<file path="src/rtl/bcd_operand_entry.sv">
// rtl/bcd_operand_entry.sv - two-press BCD operand capture with debounce and valid/ready hold (option macro: DEBOUNCE_FILTER_EN)
module bcd_operand_entry #(
    parameter int DEBOUNCE_CYCLES = 250000,
    parameter int CNT_W           = 18
) (
    input  logic       CLOCK_50,
    input  logic       reset,
    input  logic [3:0] digit_in,
    input  logic       cin_in,
    input  logic       enter_n,
    output logic [3:0] out_a,
    output logic [3:0] out_b,
    output logic       out_cin,
    output logic       out_valid,
    input  logic       out_ready,
    output logic [1:0] state_led,
    output logic       err
);

    localparam logic [1:0] S_A    = 2'b00;
    localparam logic [1:0] S_B    = 2'b01;
    localparam logic [1:0] S_HOLD = 2'b10;

    // The counter must be able to reach DEBOUNCE_CYCLES-1
    if (DEBOUNCE_CYCLES < 1 || (DEBOUNCE_CYCLES - 1) >= (1 << CNT_W)) begin : g_bad_cfg
        $error("bcd_operand_entry: CNT_W too narrow for DEBOUNCE_CYCLES");
    end

    logic sync1_q, sync2_q;
    logic db_q;
    logic db_prev_q;
    logic press;

    // Two-flop synchronizer for the asynchronous pushbutton; idles released (1)
    always_ff @(posedge CLOCK_50 or posedge reset) begin
        if (reset) begin
            sync1_q <= 1'b1;
            sync2_q <= 1'b1;
        end else begin
            sync1_q <= enter_n;
            sync2_q <= sync1_q;
        end
    end

`ifdef DEBOUNCE_FILTER_EN
    logic [CNT_W-1:0] cnt_q;

    // Accept a level change only after it has been stable for DEBOUNCE_CYCLES
    always_ff @(posedge CLOCK_50 or posedge reset) begin
        if (reset) begin
            cnt_q <= '0;
            db_q  <= 1'b1;
        end else if (sync2_q != db_q) begin
            if (cnt_q == CNT_W'(DEBOUNCE_CYCLES - 1)) begin
                db_q  <= sync2_q;
                cnt_q <= '0;
            end else begin
                cnt_q <= cnt_q + 1'b1;
            end
        end else begin
            cnt_q <= '0;
        end
    end
`else
    // No filter: the synchronized level is used directly
    always_comb db_q = sync2_q;
`endif

    // Remember the previous debounced level for falling-edge detection
    always_ff @(posedge CLOCK_50 or posedge reset) begin
        if (reset) db_prev_q <= 1'b1;
        else       db_prev_q <= db_q;
    end

    // One-cycle pulse when the debounced button goes from released to pressed
    assign press = db_prev_q & ~db_q;

    logic [1:0] state_q, state_d;
    logic [3:0] a_q, a_d, b_q, b_d;
    logic       cin_q, cin_d;
    logic       valid_q, valid_d;
    logic       err_q, err_d;
    logic       digit_ok;

    assign digit_ok = (digit_in <= 4'd9);

    // FSM state register
    always_ff @(posedge CLOCK_50 or posedge reset) begin
        if (reset) state_q <= S_A;
        else       state_q <= state_d;
    end

    // Next-state: legal presses advance A->B->HOLD, the handshake returns to A
    always_comb begin
        state_d = state_q;
        case (state_q)
            S_A:     if (press && digit_ok) state_d = S_B;
            S_B:     if (press && digit_ok) state_d = S_HOLD;
            S_HOLD:  if (out_ready)         state_d = S_A;
            default: state_d = S_A;
        endcase
    end

    // Capture logic; a press in HOLD is ignored, so a coincident press and ready drops the press
    always_comb begin
        a_d     = a_q;
        b_d     = b_q;
        cin_d   = cin_q;
        valid_d = valid_q;
        err_d   = err_q;
        case (state_q)
            S_A: begin
                if (press) begin
                    if (digit_ok) begin
                        a_d   = digit_in;
                        err_d = 1'b0;
                    end else begin
                        err_d = 1'b1;
                    end
                end
            end
            S_B: begin
                if (press) begin
                    if (digit_ok) begin
                        b_d     = digit_in;
                        cin_d   = cin_in;
                        err_d   = 1'b0;
                        valid_d = 1'b1;
                    end else begin
                        err_d = 1'b1;
                    end
                end
            end
            S_HOLD: begin
                if (out_ready) valid_d = 1'b0;
            end
            default: valid_d = 1'b0;
        endcase
    end

    // Operand registers persist after the transfer so the display keeps showing them
    always_ff @(posedge CLOCK_50 or posedge reset) begin
        if (reset) begin
            a_q     <= 4'd0;
            b_q     <= 4'd0;
            cin_q   <= 1'b0;
            valid_q <= 1'b0;
            err_q   <= 1'b0;
        end else begin
            a_q     <= a_d;
            b_q     <= b_d;
            cin_q   <= cin_d;
            valid_q <= valid_d;
            err_q   <= err_d;
        end
    end

    assign out_a     = a_q;
    assign out_b     = b_q;
    assign out_cin   = cin_q;
    assign out_valid = valid_q;
    assign err       = err_q;
    assign state_led = state_q;

endmodule
</file>
<file path="config.mk">
export PLATFORM = ihp-sg13g2
export DESIGN_NAME = bcd_operand_entry
export DESIGN_NICKNAME = d
export VERILOG_FILES = /design/src/rtl/bcd_operand_entry.sv
export SDC_FILE = /design/constraint.sdc
export NUM_CORES = 1
export LEC_CHECK = 0
export BUFFER_PORTS_ARGS = -buffer_cell sg13g2_buf_2
export CAP_MARGIN = 20
export CELL_PAD_IN_SITES_DETAIL_PLACEMENT = 1
export CELL_PAD_IN_SITES_GLOBAL_PLACEMENT = 1
export CORE_AREA = 22 22 85 88
export CTS_BUF_LIST = sg13g2_buf_8
export CTS_CLUSTER_DIAMETER = 100
export DETAILED_ROUTE_END_ITERATION = 10
export DIE_AREA = 0 0 107 110
export PLACE_DENSITY_LB_ADDON = 0.3
export SYNTH_ARGS = -nofsm -noshare
export SYNTH_HDL_FRONTEND = slang
export SYNTH_SLANG_ARGS = --single-unit
</file>
<file path="constraint.sdc">
create_clock -name CLOCK_50 -period 1.1 [get_ports CLOCK_50]
set_input_delay 0.11 -clock CLOCK_50 [delete_from_list [all_inputs] [get_ports CLOCK_50]]
set_output_delay 0.11 -clock CLOCK_50 [all_outputs]
set_load 0.02 [all_outputs]
</file>
* Yosys cells after proc, flatten, opt, wreduce, memory -nomap -nowiden
Cells that the tools add are included.
** Storage, ports and cells
- Flip-flop bits (word level) :: 16
- Bits of input ports :: 9
- Output and inout bits :: 13
** Cells by class
- $lt $le $gt $ge :: 1
- Equal/unequal tests :: 7
- Multiplexer cells :: 9
- Bitwise logic cells :: 3
- Reductions and logical operators :: 8
** Operators by type and width (number)
- $ne 2x2->1 const B :: 5
- $reduce_and 3->1 :: 3
- $mux 2 :: 3
- $pmux 2 s3 :: 1
- $le 4x4->1 const B :: 1
- $mux 1 :: 4
- $reduce_and 4->1 :: 1
- $pmux 1 s3 :: 1
- $eq 2x1->1 const B :: 1
- $eq 2x2->1 const B :: 1
- $logic_not 2->1 :: 1
- $not 1->1 :: 2
- $reduce_and 2->1 :: 1
- $reduce_or 2->1 :: 1
- $and 1x1->1 :: 1
- $logic_and 1x1->1 :: 1

* Logic depth before layout (Yosys ltp)
Gate-level depths: netlist of the first run.
- Depth in word-level cells :: 5
- Depth in mapped cells :: 4

* Least setup slack after synthesis of the first run
OpenSTA, ideal clock, no wires.
- Path type :: reg2reg
- From :: register state_q[1] (netlist: state_led[1])
- To :: register b_q[0] (netlist: out_b[0])
- Setup time :: 0.119 ns
- Data arrival time :: 0.727 ns
- Required time :: 0.981 ns
- Setup slack :: 0.254 ns
- Stages on the path, launching flop included :: 5
- Path buffers :: 1
- Cells stage by stage :: dfrbpq_1 -> nor2_1 -> nand4_1 -> buf_4 -> mux2_1
** On the way
- Cells in the longest elaborated chain, start to end :: 2
** RTL lines
- start, declared :: RTL line 78 : logic [1:0] state_q, state_d;
- start signal, assigned :: RTL line 90 : else state_q <= state_d;
- $eq 2x1->1 :: RTL line 111 : case (state_q)
- $reduce_and 3->1 (no line)
- end signal, assigned :: RTL line 145 : b_q <= 4'd0;
- end signal, assigned :: RTL line 151 : b_q <= b_d;
- end, declared :: RTL line 79 : logic [3:0] a_q, a_d, b_q, b_d;
Every way passes these cells.
A chain may end at the register's enable or synchronous reset.

* Worst setup path after layout of the first run
Same ends and word-level chain as after synthesis.

==> run_results.csv, run 1 <==
group,metric,value,unit
worst_setup_path,path_cells,"nor2_1 > nand4_1 > buf_1 > mux2_1",
clock_tree,hold_buffers,0,
sta,tightest_slew,0.230,ns
clock_tree,worst_setup_hold_path_clk_slew,0.02,ns
floorplanning,initial_core_util,0.282,
sta,timing.fmax,1.06,GHz
min_path,hold_path_class,"in2reg",
global_routing,grt_usage,0.0288,
floorplanning,core-area,4040,um^2
power,net-switching-power,0.000476,W
worst_setup_path,worst_path_dominant_cell_family,"simple AND/OR/NAND/NOR gates",
worst_setup_path,cp_max_fo,5,
sta,fin_worst_hold_slack,0.0769,ns
routing,drt_drc_violations_left,0,
clock_tree,clkLatencyLatePin,0.14,ns
worst_setup_path,timing.critical_path.buf_inv,1,
global_routing,gr-total-overflow,0,
layout,final_cell_count_without_fillers,76,
clock_tree,cts_post_setup_buffers_inserted,0,
routing,vias_per_cell,5.54,
place,dp.final_hpwl,1.74,mm
layout,final_nets,87,
sta,worst_clock_skew,0.000854,ns
routing,wl_per_cell,28.2,um
logic_synthesis,synthesis.area_per_instance,24.7,um^2
worst_setup_path,ff2ff_setup_slack,0.15,ns
power,cellInternalPower,0.00164,W
min_path,min_delay_path_depth,2,
worst_setup_path,worst_setup_path_end_kind,"flip-flop",
worst_setup_path,critical_path.max_stage_delay,0.20,ns
floorplanning,tap-cell-count,0,
outcome,status,"finished clean",
worst_setup_path,worst_r2r_startpoint,"state_led[1]",
worst_setup_path,r2r_cells,4,
sta,rsz0062_at_grt,"false",
layout,final_core_util,0.361,
worst_setup_path,criticalPathCategory,"reg2reg",
global_routing,initial_antenna_violation_count,0,
global_routing,grt_start_max_net_pins,9,
clock_tree,ctsResizeCount,0,
layout,syn_to_final_growth,28.4,%
worst_setup_path,critPathSlowestCell,"sg13g2_dfrbpq_1",
layout,layout.cells.most_common,"sg13g2_buf_2",
sta,fanout_violations,0,
logic_synthesis,syn_nets,55,
clock_tree,clock_sinks,16,
sta,slew_violations,0,
logic_synthesis,syn-cell-area,1140,um^2
floorplanning,die_x,107,um
power,switching_fraction_of_total_power,0.225,
power,ir_drop_worst_case_vdd,6110,uV
global_routing,grt_pass1_wl,3.34,mm
place,gp_routability_congestion,0.482,
worst_setup_path,critical_r2r_capture,"out_b[0]",
logic_synthesis,ys.warnings.count,1,
routing,route.layer.metal2.wl,1.19,mm
min_path,hp-start,"enter_n",
routing,drt-total-wl,2.14,mm
routing,detailroute.wirelength.metal3,949,um
layout,mostFrequentLayoutCells,"sg13g2_buf_2, sg13g2_dfrbpq_1, sg13g2_mux2_1",
floorplanning,num_io_pins,22,
sta,count_of_final_hold_check_violations,0,
power,static-leakage-power,164,nW
sta,setup-tns-final,0,ns
clock_tree,clock_tree_from_tritoncts,"done",
layout,drive_gt1_frac,0.342,
min_path,whs_endpoint,"sync1_q",
logic_synthesis,postSynthRegisterBits,16,
place,buffer_ports.inserted,21,
worst_setup_path,critical_path_required,1.12,ns
floorplanning,floorplan.die.height,110,um
clock_tree,clk_path_buf_depth,2,
sta,finalSetupViolCount,0,
clock_tree,clockRootBuffer,"sg13g2_buf_8",
power,seqPwrFrac,0.550,
floorplanning,die-area,11800,um^2
sta,period_minus_slack,0.946,ns
logic_synthesis,postSynthCellCount,46,
floorplanning,rows,17,
global_routing,grt_pass1_vias,498,
place,placedCellCount,71,
layout,antenna-diode-count,0,
power,pwr-share-comb,0.219,
routing,drt_first_iter_violations,36,
sta,timing.final.crit_share,0.860,
routing,route.metal4.wl,0,um
logic_synthesis,seq_area_frac_synth,0.689,
clock_tree,cts-buffers-inserted,5,
power,clockPowerShare,0.232,
logic_synthesis,netlist-cell-type-count,11,
routing,detail-route-antenna-nets,0,
sta,max_slew_margin,0.908,
routing,drt-pass1-iter-count,2,
worst_setup_path,worst-endpoint-arrival,0.97,ns
worst_setup_path,crit_path_start_kind,"flip-flop",
clock_tree,htree_num_levels,2,
power,pwr_density,1450,nW/um^2
routing,dr_total_vias,421,
flow_run,cap_violations,0,
-- synth_stat cells --
cell type | count | area, um^2
sg13g2_nand2_1 | 4 | 29.0
sg13g2_nand4_1 | 2 | 21.8
sg13g2_nand3_1 | 1 | 9.07
sg13g2_and3_1 | 1 | 12.7
sg13g2_inv_1 | 5 | 27.2
sg13g2_nand2b_1 | 1 | 9.07
sg13g2_o21ai_1 | 3 | 27.2
sg13g2_nor2_1 | 1 | 7.26
sg13g2_buf_4 | 2 | 29.0
sg13g2_dfrbpq_1 | 16 | 784
sg13g2_mux2_1 | 10 | 181
-- area by class of cell --
type                    count  area, um^2
inverters                   5        27.2
clock buffers               5         118
flip-flops and latches     16         784
multi-input cells          23         298
fillers                   279        2580
repair buffers             27         234
-- cells by family after synthesis --
family,synth area share
flops,0.689
buf+inv,0.0494
compound gates,0.0239
simple gates,0.0781
mux,0.159
-- metal layers --
layer   part of all wire  vias up  GRT usage
Metal1                 -      231          -
Metal2              0.56      190     0.0731
Metal3              0.44        0     0.0452
Metal4                 0        0          0
Metal5                 0        -          0
-- power groups by stage --
stage	registers [W]	logic (W)	clock network, W
2_1_floorplan	0.00127	0.000152	0
3_3_place_gp	0.00117	0.000473	0
5_1_grt	0.00118	0.000508	0.000527
3_5_place_dp	0.00117	0.000475	0
4_1_cts	0.00117	0.000477	0.000495
6_report	0.00116	0.000462	0.000490
-- how the worst max path moves through the flow --
stage	from	endpoint	slack [ns]	cells past startpoint
6_report	state_led[1]	out_b[0]	0.15	4
4_1_cts	state_led[1]	out_b[0]	0.15	4
2_1_floorplan	state_led[1]	out_b[0]	0.25	4
3_3_place_gp	state_led[1]	out_b[0]	0.16	4
5_1_grt	state_led[1]	out_b[0]	0.03	4
3_5_place_dp	digit_in[2]	out_b[0]	0.15	5
-- per-stage QoR --
step	power [W]	area [um^2]	setup slack, ns
after global routing	0.00222	1460	0.0338
after CTS	0.00214	1460	0.151
final	0.00211	1460	0.154
after detailed placement	0.00165	1340	0.152
after global placement	0.00164	1340	0.159
after floorplan	0.00142	1140	0.254
-- worst register-to-register path: stages (launching register included) --
cell	delay (ns)
sg13g2_dfrbpq_1	0.20
sg13g2_nor2_1	0.16
sg13g2_nand4_1	0.17
sg13g2_buf_1	0.15
sg13g2_mux2_1	0.15
-- state kept, by name (all words and copies together) (netlist names) --
name / count
db_prev_q: 1
db_q: 1
err: 1
out_a: 4
out_b: 4
out_cin: 1
out_valid: 1
state_led: 2
sync1_q: 1
(Power assumes the default switching activity.)
==> run 2, diff against run 1 <==
--- a/config.mk
+++ b/config.mk
@@ -5,6 +5,7 @@
 export SDC_FILE = /design/constraint.sdc
 export NUM_CORES = 1
 export LEC_CHECK = 0
+export ABC_AREA = 1
 export BUFFER_PORTS_ARGS = -buffer_cell sg13g2_buf_2
 export CAP_MARGIN = 20
 export CELL_PAD_IN_SITES_DETAIL_PLACEMENT = 1
==> run 2 against run 1 <==
Critical path depth grew 2. Area after synthesis grew 7.3%. Maximum frequency grew 0.82%. Total power grew 0.84%. Non-clock buffer count shrank 1. Combinational power grew 7.1%. Clock power is essentially flat. Die area is the same. Global-route usage grew 0.48 points. Final area grew 4.6%. Sequential cell count is the same. Utilization grew 1.7 points.
==> run_results.csv, run 2 <==
group,metric,value,unit
routing,dr_total_vias,532,
routing,wl_per_cell,25.6,um
global_routing,grt_pass1_wl,4.06,mm
routing,drt_first_iter_violations,42,
worst_setup_path,ff2ff_setup_slack,0.16,ns
worst_setup_path,worst_setup_path_end_kind,"flip-flop",
floorplanning,tap-cell-count,0,
floorplanning,initial_core_util,0.302,
min_path,min_delay_path_depth,2,
layout,final_nets,109,
global_routing,initial_antenna_violation_count,0,
worst_setup_path,crit_path_start_kind,"flip-flop",
floorplanning,die-area,11800,um^2
logic_synthesis,postSynthCellCount,69,
sta,timing.final.crit_share,0.853,
clock_tree,clk_path_buf_depth,2,
clock_tree,hold_buffers,0,
worst_setup_path,critPathSlowestCell,"sg13g2_dfrbpq_1",
logic_synthesis,netlist_top_cells_count,"sg13g2_nand2_1, sg13g2_dfrbpq_1, sg13g2_nand3_1, sg13g2_inv_1, sg13g2_nor2_1",
worst_setup_path,timing.critical_path.buf_inv,2,
flow_run,cap_violations,0,
clock_tree,cts-buffers-inserted,5,
clock_tree,clkLatencyLatePin,0.14,ns
worst_setup_path,criticalPathCategory,"reg2reg",
worst_setup_path,path_cells,"inv_4 > nand3_1 > nor2_2 > buf_1 > nand3_1 > nand2_1",
clock_tree,htree_num_levels,2,
sta,rsz0062_at_grt,"false",
sta,max_slew_margin,0.907,
routing,detail-route-antenna-nets,0,
clock_tree,ctsResizeCount,0,
clock_tree,clockRootBuffer,"sg13g2_buf_8",
min_path,hp-start,"enter_n",
layout,mostFrequentLayoutCells,"sg13g2_nand2_1, sg13g2_buf_2, sg13g2_dfrbpq_1",
layout,antenna-diode-count,0,
min_path,hold_path_class,"in2reg",
power,static-leakage-power,155,nW
logic_synthesis,synthesis.area_per_instance,17.7,um^2
layout,drive_gt1_frac,0.286,
logic_synthesis,seq_area_frac_synth,0.642,
logic_synthesis,synthDominantAreaCellType,"sg13g2_dfrbpq_1",
min_path,whs_endpoint,"sync1_q",
floorplanning,num_io_pins,22,
floorplanning,rows,17,
sta,tightest_slew,0.233,ns
logic_synthesis,postSynthRegisterBits,16,
sta,finalSetupViolCount,0,
place,buffer_ports.inserted,21,
power,ir_drop_worst_case_vdd,8280,uV
worst_setup_path,critical_path.max_stage_delay,0.21,ns
sta,count_of_final_hold_check_violations,0,
worst_setup_path,worst_r2r_startpoint,"state_led[1]",
routing,drt-pass1-iter-count,2,
outcome,status,"finished clean",
sta,period_minus_slack,0.939,ns
logic_synthesis,yosys.area.top_type_share,0.642,
sta,layout_setup_ws,0.161,ns
place,dp.final_hpwl,2.03,mm
layout,fillers,297,
sta,timing.fmax,1.07,GHz
logic_synthesis,synth.most_common_cell,"sg13g2_nand2_1",
clock_tree,clock_sinks,16,
logic_synthesis,syn_nets,78,
logic_synthesis,top_flip_flop_cell_by_instance_count_after_synthesis,"sg13g2_dfrbpq_1",
sta,fanout_violations,0,
global_routing,grt_usage,0.0336,
place,gp_routability_congestion,0.487,
worst_setup_path,worst_path_dominant_cell_family,"simple AND/OR/NAND/NOR gates",
logic_synthesis,ys.warnings.count,1,
worst_setup_path,critical_path_required,1.12,ns
layout,syn_to_final_growth,25.1,%
worst_setup_path,worst-endpoint-arrival,0.96,ns
clock_tree,worst_setup_hold_path_clk_slew,0.02,ns
floorplanning,floorplan.die.height,110,um
place,placement_setup_slack,0.171,ns
logic_synthesis,netlist-cell-type-count,14,
floorplanning,core-area,4040,um^2
clock_tree,cts_post_setup_buffers_inserted,0,
floorplanning,die_x,107,um
layout,layout.cells.most_common,"sg13g2_nand2_1",
routing,drt_drc_violations_left,0,
worst_setup_path,critical_r2r_capture,"out_b[3]",
worst_setup_path,crit_top_cell,"sg13g2_nand3_1",
routing,drt-total-wl,2.51,mm
sta,slew_violations,0,
clock_tree,clock_tree_from_tritoncts,"done",
worst_setup_path,cp_max_fo,8,
power,pwr_density,1390,nW/um^2
worst_setup_path,crit_path_start,"state_led[1]",
logic_synthesis,yosys-top-cells-area,"sg13g2_dfrbpq_1, sg13g2_nand2_1, sg13g2_nand3_1",
worst_setup_path,r2r_cells,6,
global_routing,grt_start_max_net_pins,9,
global_routing,gr-total-overflow,0,
logic_synthesis,syn-cell-area,1220,um^2
global_routing,grt_pass1_vias,612,
sta,setup-tns-final,0,ns
sta,worst_clock_skew,0.000700,ns
routing,vias_per_cell,5.43,
[run 2: logic make-up (layout without fill, tap and decap cells)]
logic type / Yosys count / in the layout / share of synthesized area
AOI/OAI and AO/OA: 3 / 3 / 0.0223
buffers and inverters: 9 / 38 / 0.0669
DFF: 16 / 16 / 0.642
and+or+nand+nor: 41 / 41 / 0.269
[run 2: final cells by class]
class / count / area (um^2) / area share
timing repair buffer: 26 / 227 / 0.148
sequential: 16 / 784 / 0.513
inverter: 7 / 43.5 / 0.0285
clock buffer: 5 / 118 / 0.0772
multi-input combinational: 44 / 356 / 0.233
[run 2: per-stage QoR]
stage                     power (W)  instance area, um^2   util  cells  hold slack (ns)
after global placement      0.00166                 1410  0.349     93            0.184
final                       0.00213                 1530  0.378     98           0.0801
after global routing        0.00225                 1530  0.378     98           0.0746
after detailed placement    0.00167                 1410  0.349     93            0.190
after floorplan             0.00143                 1220      -     69            0.161
after CTS                   0.00217                 1530  0.378     98           0.0750
[run 2: how the worst max path moves through the flow]
stage | to | slack, ns | cells after the start
floorplan | out_b[3] | 0.32 | 6
global placement | out_b[2] | 0.21 | 6
detailed placement | out_b[2] | 0.17 | 6
CTS | out_b[2] | 0.15 | 6
global route | out_b[2] | 0.03 | 6
finish | out_b[3] | 0.16 | 6
[run 2: report_power, final]
group / internal [W] / total [W] / switching, W
combinational: 0.000189 / 0.000495 / 0.000306
sequential: 0.00108 / 0.00115 / 0.0000664
clock: 0.000333 / 0.000489 / 0.000155
[run 2: routing by layer]
layer   track usage  routed length, um
Metal3       0.0522               1110
Metal4            0                 14
Metal2       0.0858               1390
Metal5            0                  0
==> run 3, diff against run 2 <==
--- a/config.mk
+++ b/config.mk
@@ -6,7 +6,7 @@
 export NUM_CORES = 1
 export LEC_CHECK = 0
 export ABC_AREA = 1
-export BUFFER_PORTS_ARGS = -buffer_cell sg13g2_buf_2
+export BUFFER_PORTS_ARGS = -buffer_cell sg13g2_buf_1
 export CAP_MARGIN = 20
 export CELL_PAD_IN_SITES_DETAIL_PLACEMENT = 1
 export CELL_PAD_IN_SITES_GLOBAL_PLACEMENT = 1
==> constraint.sdc (replaced) <==
create_clock -name CLOCK_50 -period 0.8 [get_ports CLOCK_50]
set_input_delay 0.08 -clock CLOCK_50 [delete_from_list [all_inputs] [get_ports CLOCK_50]]
set_output_delay 0.08 -clock CLOCK_50 [all_outputs]
set_load 0.02 [all_outputs]
==> run 3 against run 2 <==
First-iteration DRC count is 52% lower. Count of clock-buffer cells in the layout stayed put. Clock power is 38% higher. Register-to-register slack worse by 0.15 ns. Combinational power is 33% higher. Critical path type unchanged. Final cell count is 8.2% higher. Global-route usage is 0.17 points lower. Routed wire length is 0.96% higher. Critical path depth stayed put. Critical endpoint is now out_b[2]. Final area is 5.2% higher. Clock skew hardly changed. Setup slack worse by 0.15 ns.
==> run_results.csv, run 3 (synthesis results as in run 2) <==
group,metric,value,unit
clock_tree,clkLatencyLatePin,0.14,ns
floorplanning,core-area,4040,um^2
place,buffer_ports.inserted,21,
global_routing,grt_usage,0.0319,
sta,period_minus_slack,0.792,ns
power,pwr_density,1820,nW/um^2
worst_setup_path,crit_path_start,"db_prev_q",
power,switching_fraction_of_total_power,0.252,
clock_tree,worst_setup_hold_path_clk_slew,0.02,ns
clock_tree,cts-buffers-inserted,5,
layout,layout.cells.most_common,"sg13g2_buf_1",
floorplanning,num_io_pins,22,
worst_setup_path,crit_path_start_kind,"flip-flop",
power,cellInternalPower,0.00218,W
sta,finalSetupViolCount,0,
place,placement_setup_slack,-0.00859,ns
layout,multi_input_area,363,um^2
sta,timing.fmax,1.26,GHz
worst_setup_path,critical_path_required,0.82,ns
layout,mostFrequentLayoutCells,"sg13g2_buf_1, sg13g2_nand2_1, sg13g2_dfrbpq_1",
worst_setup_path,crit_top_cell,"sg13g2_nand2_1",
global_routing,initial_antenna_violation_count,0,
place,dp.final_hpwl,2.01,mm
min_path,hold_path_class,"in2reg",
layout,antenna-diode-count,0,
layout,fillers,296,
sta,slew_violations,0,
layout,drive_gt1_frac,0.142,
clock_tree,clk_path_buf_depth,2,
clock_tree,hold_buffers,0,
power,design_power_total,0.00292,W
routing,vias_per_cell,5.02,
global_routing,grt_pass1_vias,594,
sta,rsz0062_at_grt,"true",
worst_setup_path,worst_r2r_startpoint,"db_prev_q",
outcome,status,"finished clean",
sta,worst_clock_skew,0.00102,ns
routing,drt-pass1-iter-count,2,
power,clockPowerShare,0.232,
routing,wl_per_cell,23.9,um
floorplanning,initial_core_util,0.302,
power,static-leakage-power,151,nW
worst_setup_path,worst-endpoint-arrival,0.81,ns
worst_setup_path,r2r_cells,6,
sta,count_of_final_hold_check_violations,0,
clock_tree,clock_sinks,16,
layout,regArea,787,um^2
clock_tree,htree_num_levels,2,
sta,fin_worst_hold_slack,0.0463,ns
power,seqPwrFrac,0.542,
worst_setup_path,worst_setup_path_end_kind,"flip-flop",
floorplanning,tap-cell-count,0,
power,ir_drop_worst_case_vdd,10100,uV
clock_tree,clock_tree_from_tritoncts,"done",
power,net-switching-power,0.000735,W
routing,dr_total_vias,532,
worst_setup_path,critical_path.max_stage_delay,0.18,ns
floorplanning,die-area,11800,um^2
routing,drt_drc_violations_left,0,
floorplanning,rows,17,
routing,drt-total-wl,2.54,mm
sta,timing.final.crit_share,0.990,
worst_setup_path,cp_max_fo,8,
routing,drt_first_iter_violations,20,
floorplanning,floorplan.die.height,110,um
floorplanning,die_x,107,um
sta,layout_setup_ws,0.00803,ns
clock_tree,clockRootBuffer,"sg13g2_buf_8",
sta,tightest_slew,0.236,ns
min_path,min_delay_path_depth,2,
place,placedCellCount,96,
global_routing,gr-total-overflow,0,
worst_setup_path,criticalPathCategory,"reg2reg",
sta,setup-tns-final,0,ns
global_routing,grt_start_max_net_pins,9,
flow_run,cap_violations,0,
layout,final_cell_count_without_fillers,106,
layout,final_nets,117,
min_path,hp-start,"enter_n",
routing,detail-route-antenna-nets,0,
worst_setup_path,critPathSlowestCell,"sg13g2_dfrbpq_2",
global_routing,grt_pass1_wl,3.80,mm
sta,fanout_violations,0,
sta,max_slew_margin,0.906,
worst_setup_path,path_cells,"buf_1 > nor3_2 > nand3_1 > buf_4 > nand2_1 > nand2_1",
power,pwr-share-comb,0.225,
layout,syn_to_final_growth,31.6,%
place,gp_routability_congestion,0.487,
[run 3: path summary, 6_finish.rpt]
check	endpoint	slack, ns
max	out_b[2]	0.008
min	sync1_q	0.05
max reg2reg	out_b[2]	0.008
min reg2reg	db_q	0.20
max in group asynchronous	out_a[0]	0.34
min in group asynchronous	out_valid	0.15
[run 3: power groups by stage]
stage	Combinational [W]	Sequential (W)	Clock (W)
2_1_floorplan	0.000201	0.00176	0
3_3_place_gp	0.000646	0.00158	0
3_5_place_dp	0.000654	0.00159	0
4_1_cts	0.000659	0.00159	0.000687
5_1_grt	0.000735	0.00160	0.000722
6_report	0.000658	0.00158	0.000677
[run 3: area by class of cell]
cell class | instances | area share
Clock buffer | 5 | 0.0734
Multi-Input combinational cell | 44 | 0.226
Sequential cell | 16 | 0.490
Inverter | 7 | 0.0282
Timing Repair Buffer | 34 | 0.183
[run 3: repair_timing]
| action | CTS | global route |
|---|---|---|
| gates resized for setup | 0 | 6 |
| setup endpoints to repair | 4 | 10 |
| setup buffers | 1 | 4 |
| pin swaps | 1 | 11 |
[run 3: worst max-delay path: cells and delay by family, from the launching register on]
kind | cells | cell delay, ns
buf+inv | 2 | 0.19
flops | 1 | 0.18
simple gates | 4 | 0.31
[run 3: through the flow]
stage	utilization	area, um^2
finish	0.398	1610
global route	0.398	1610
CTS	0.380	1540
detailed placement	0.348	1400
global placement	0.348	1400
floorplan	-	1220
[run 3: layer usage]
| metal | wire (um) | track usage | share of wire |
|---|---|---|---|
| Metal2 | 1490 | 0.0817 | 0.59 |
| Metal3 | 1040 | 0.0494 | 0.41 |
| Metal4 | 1 | 0 | 0.00039 |
| Metal5 | 0 | 0 | 0 |
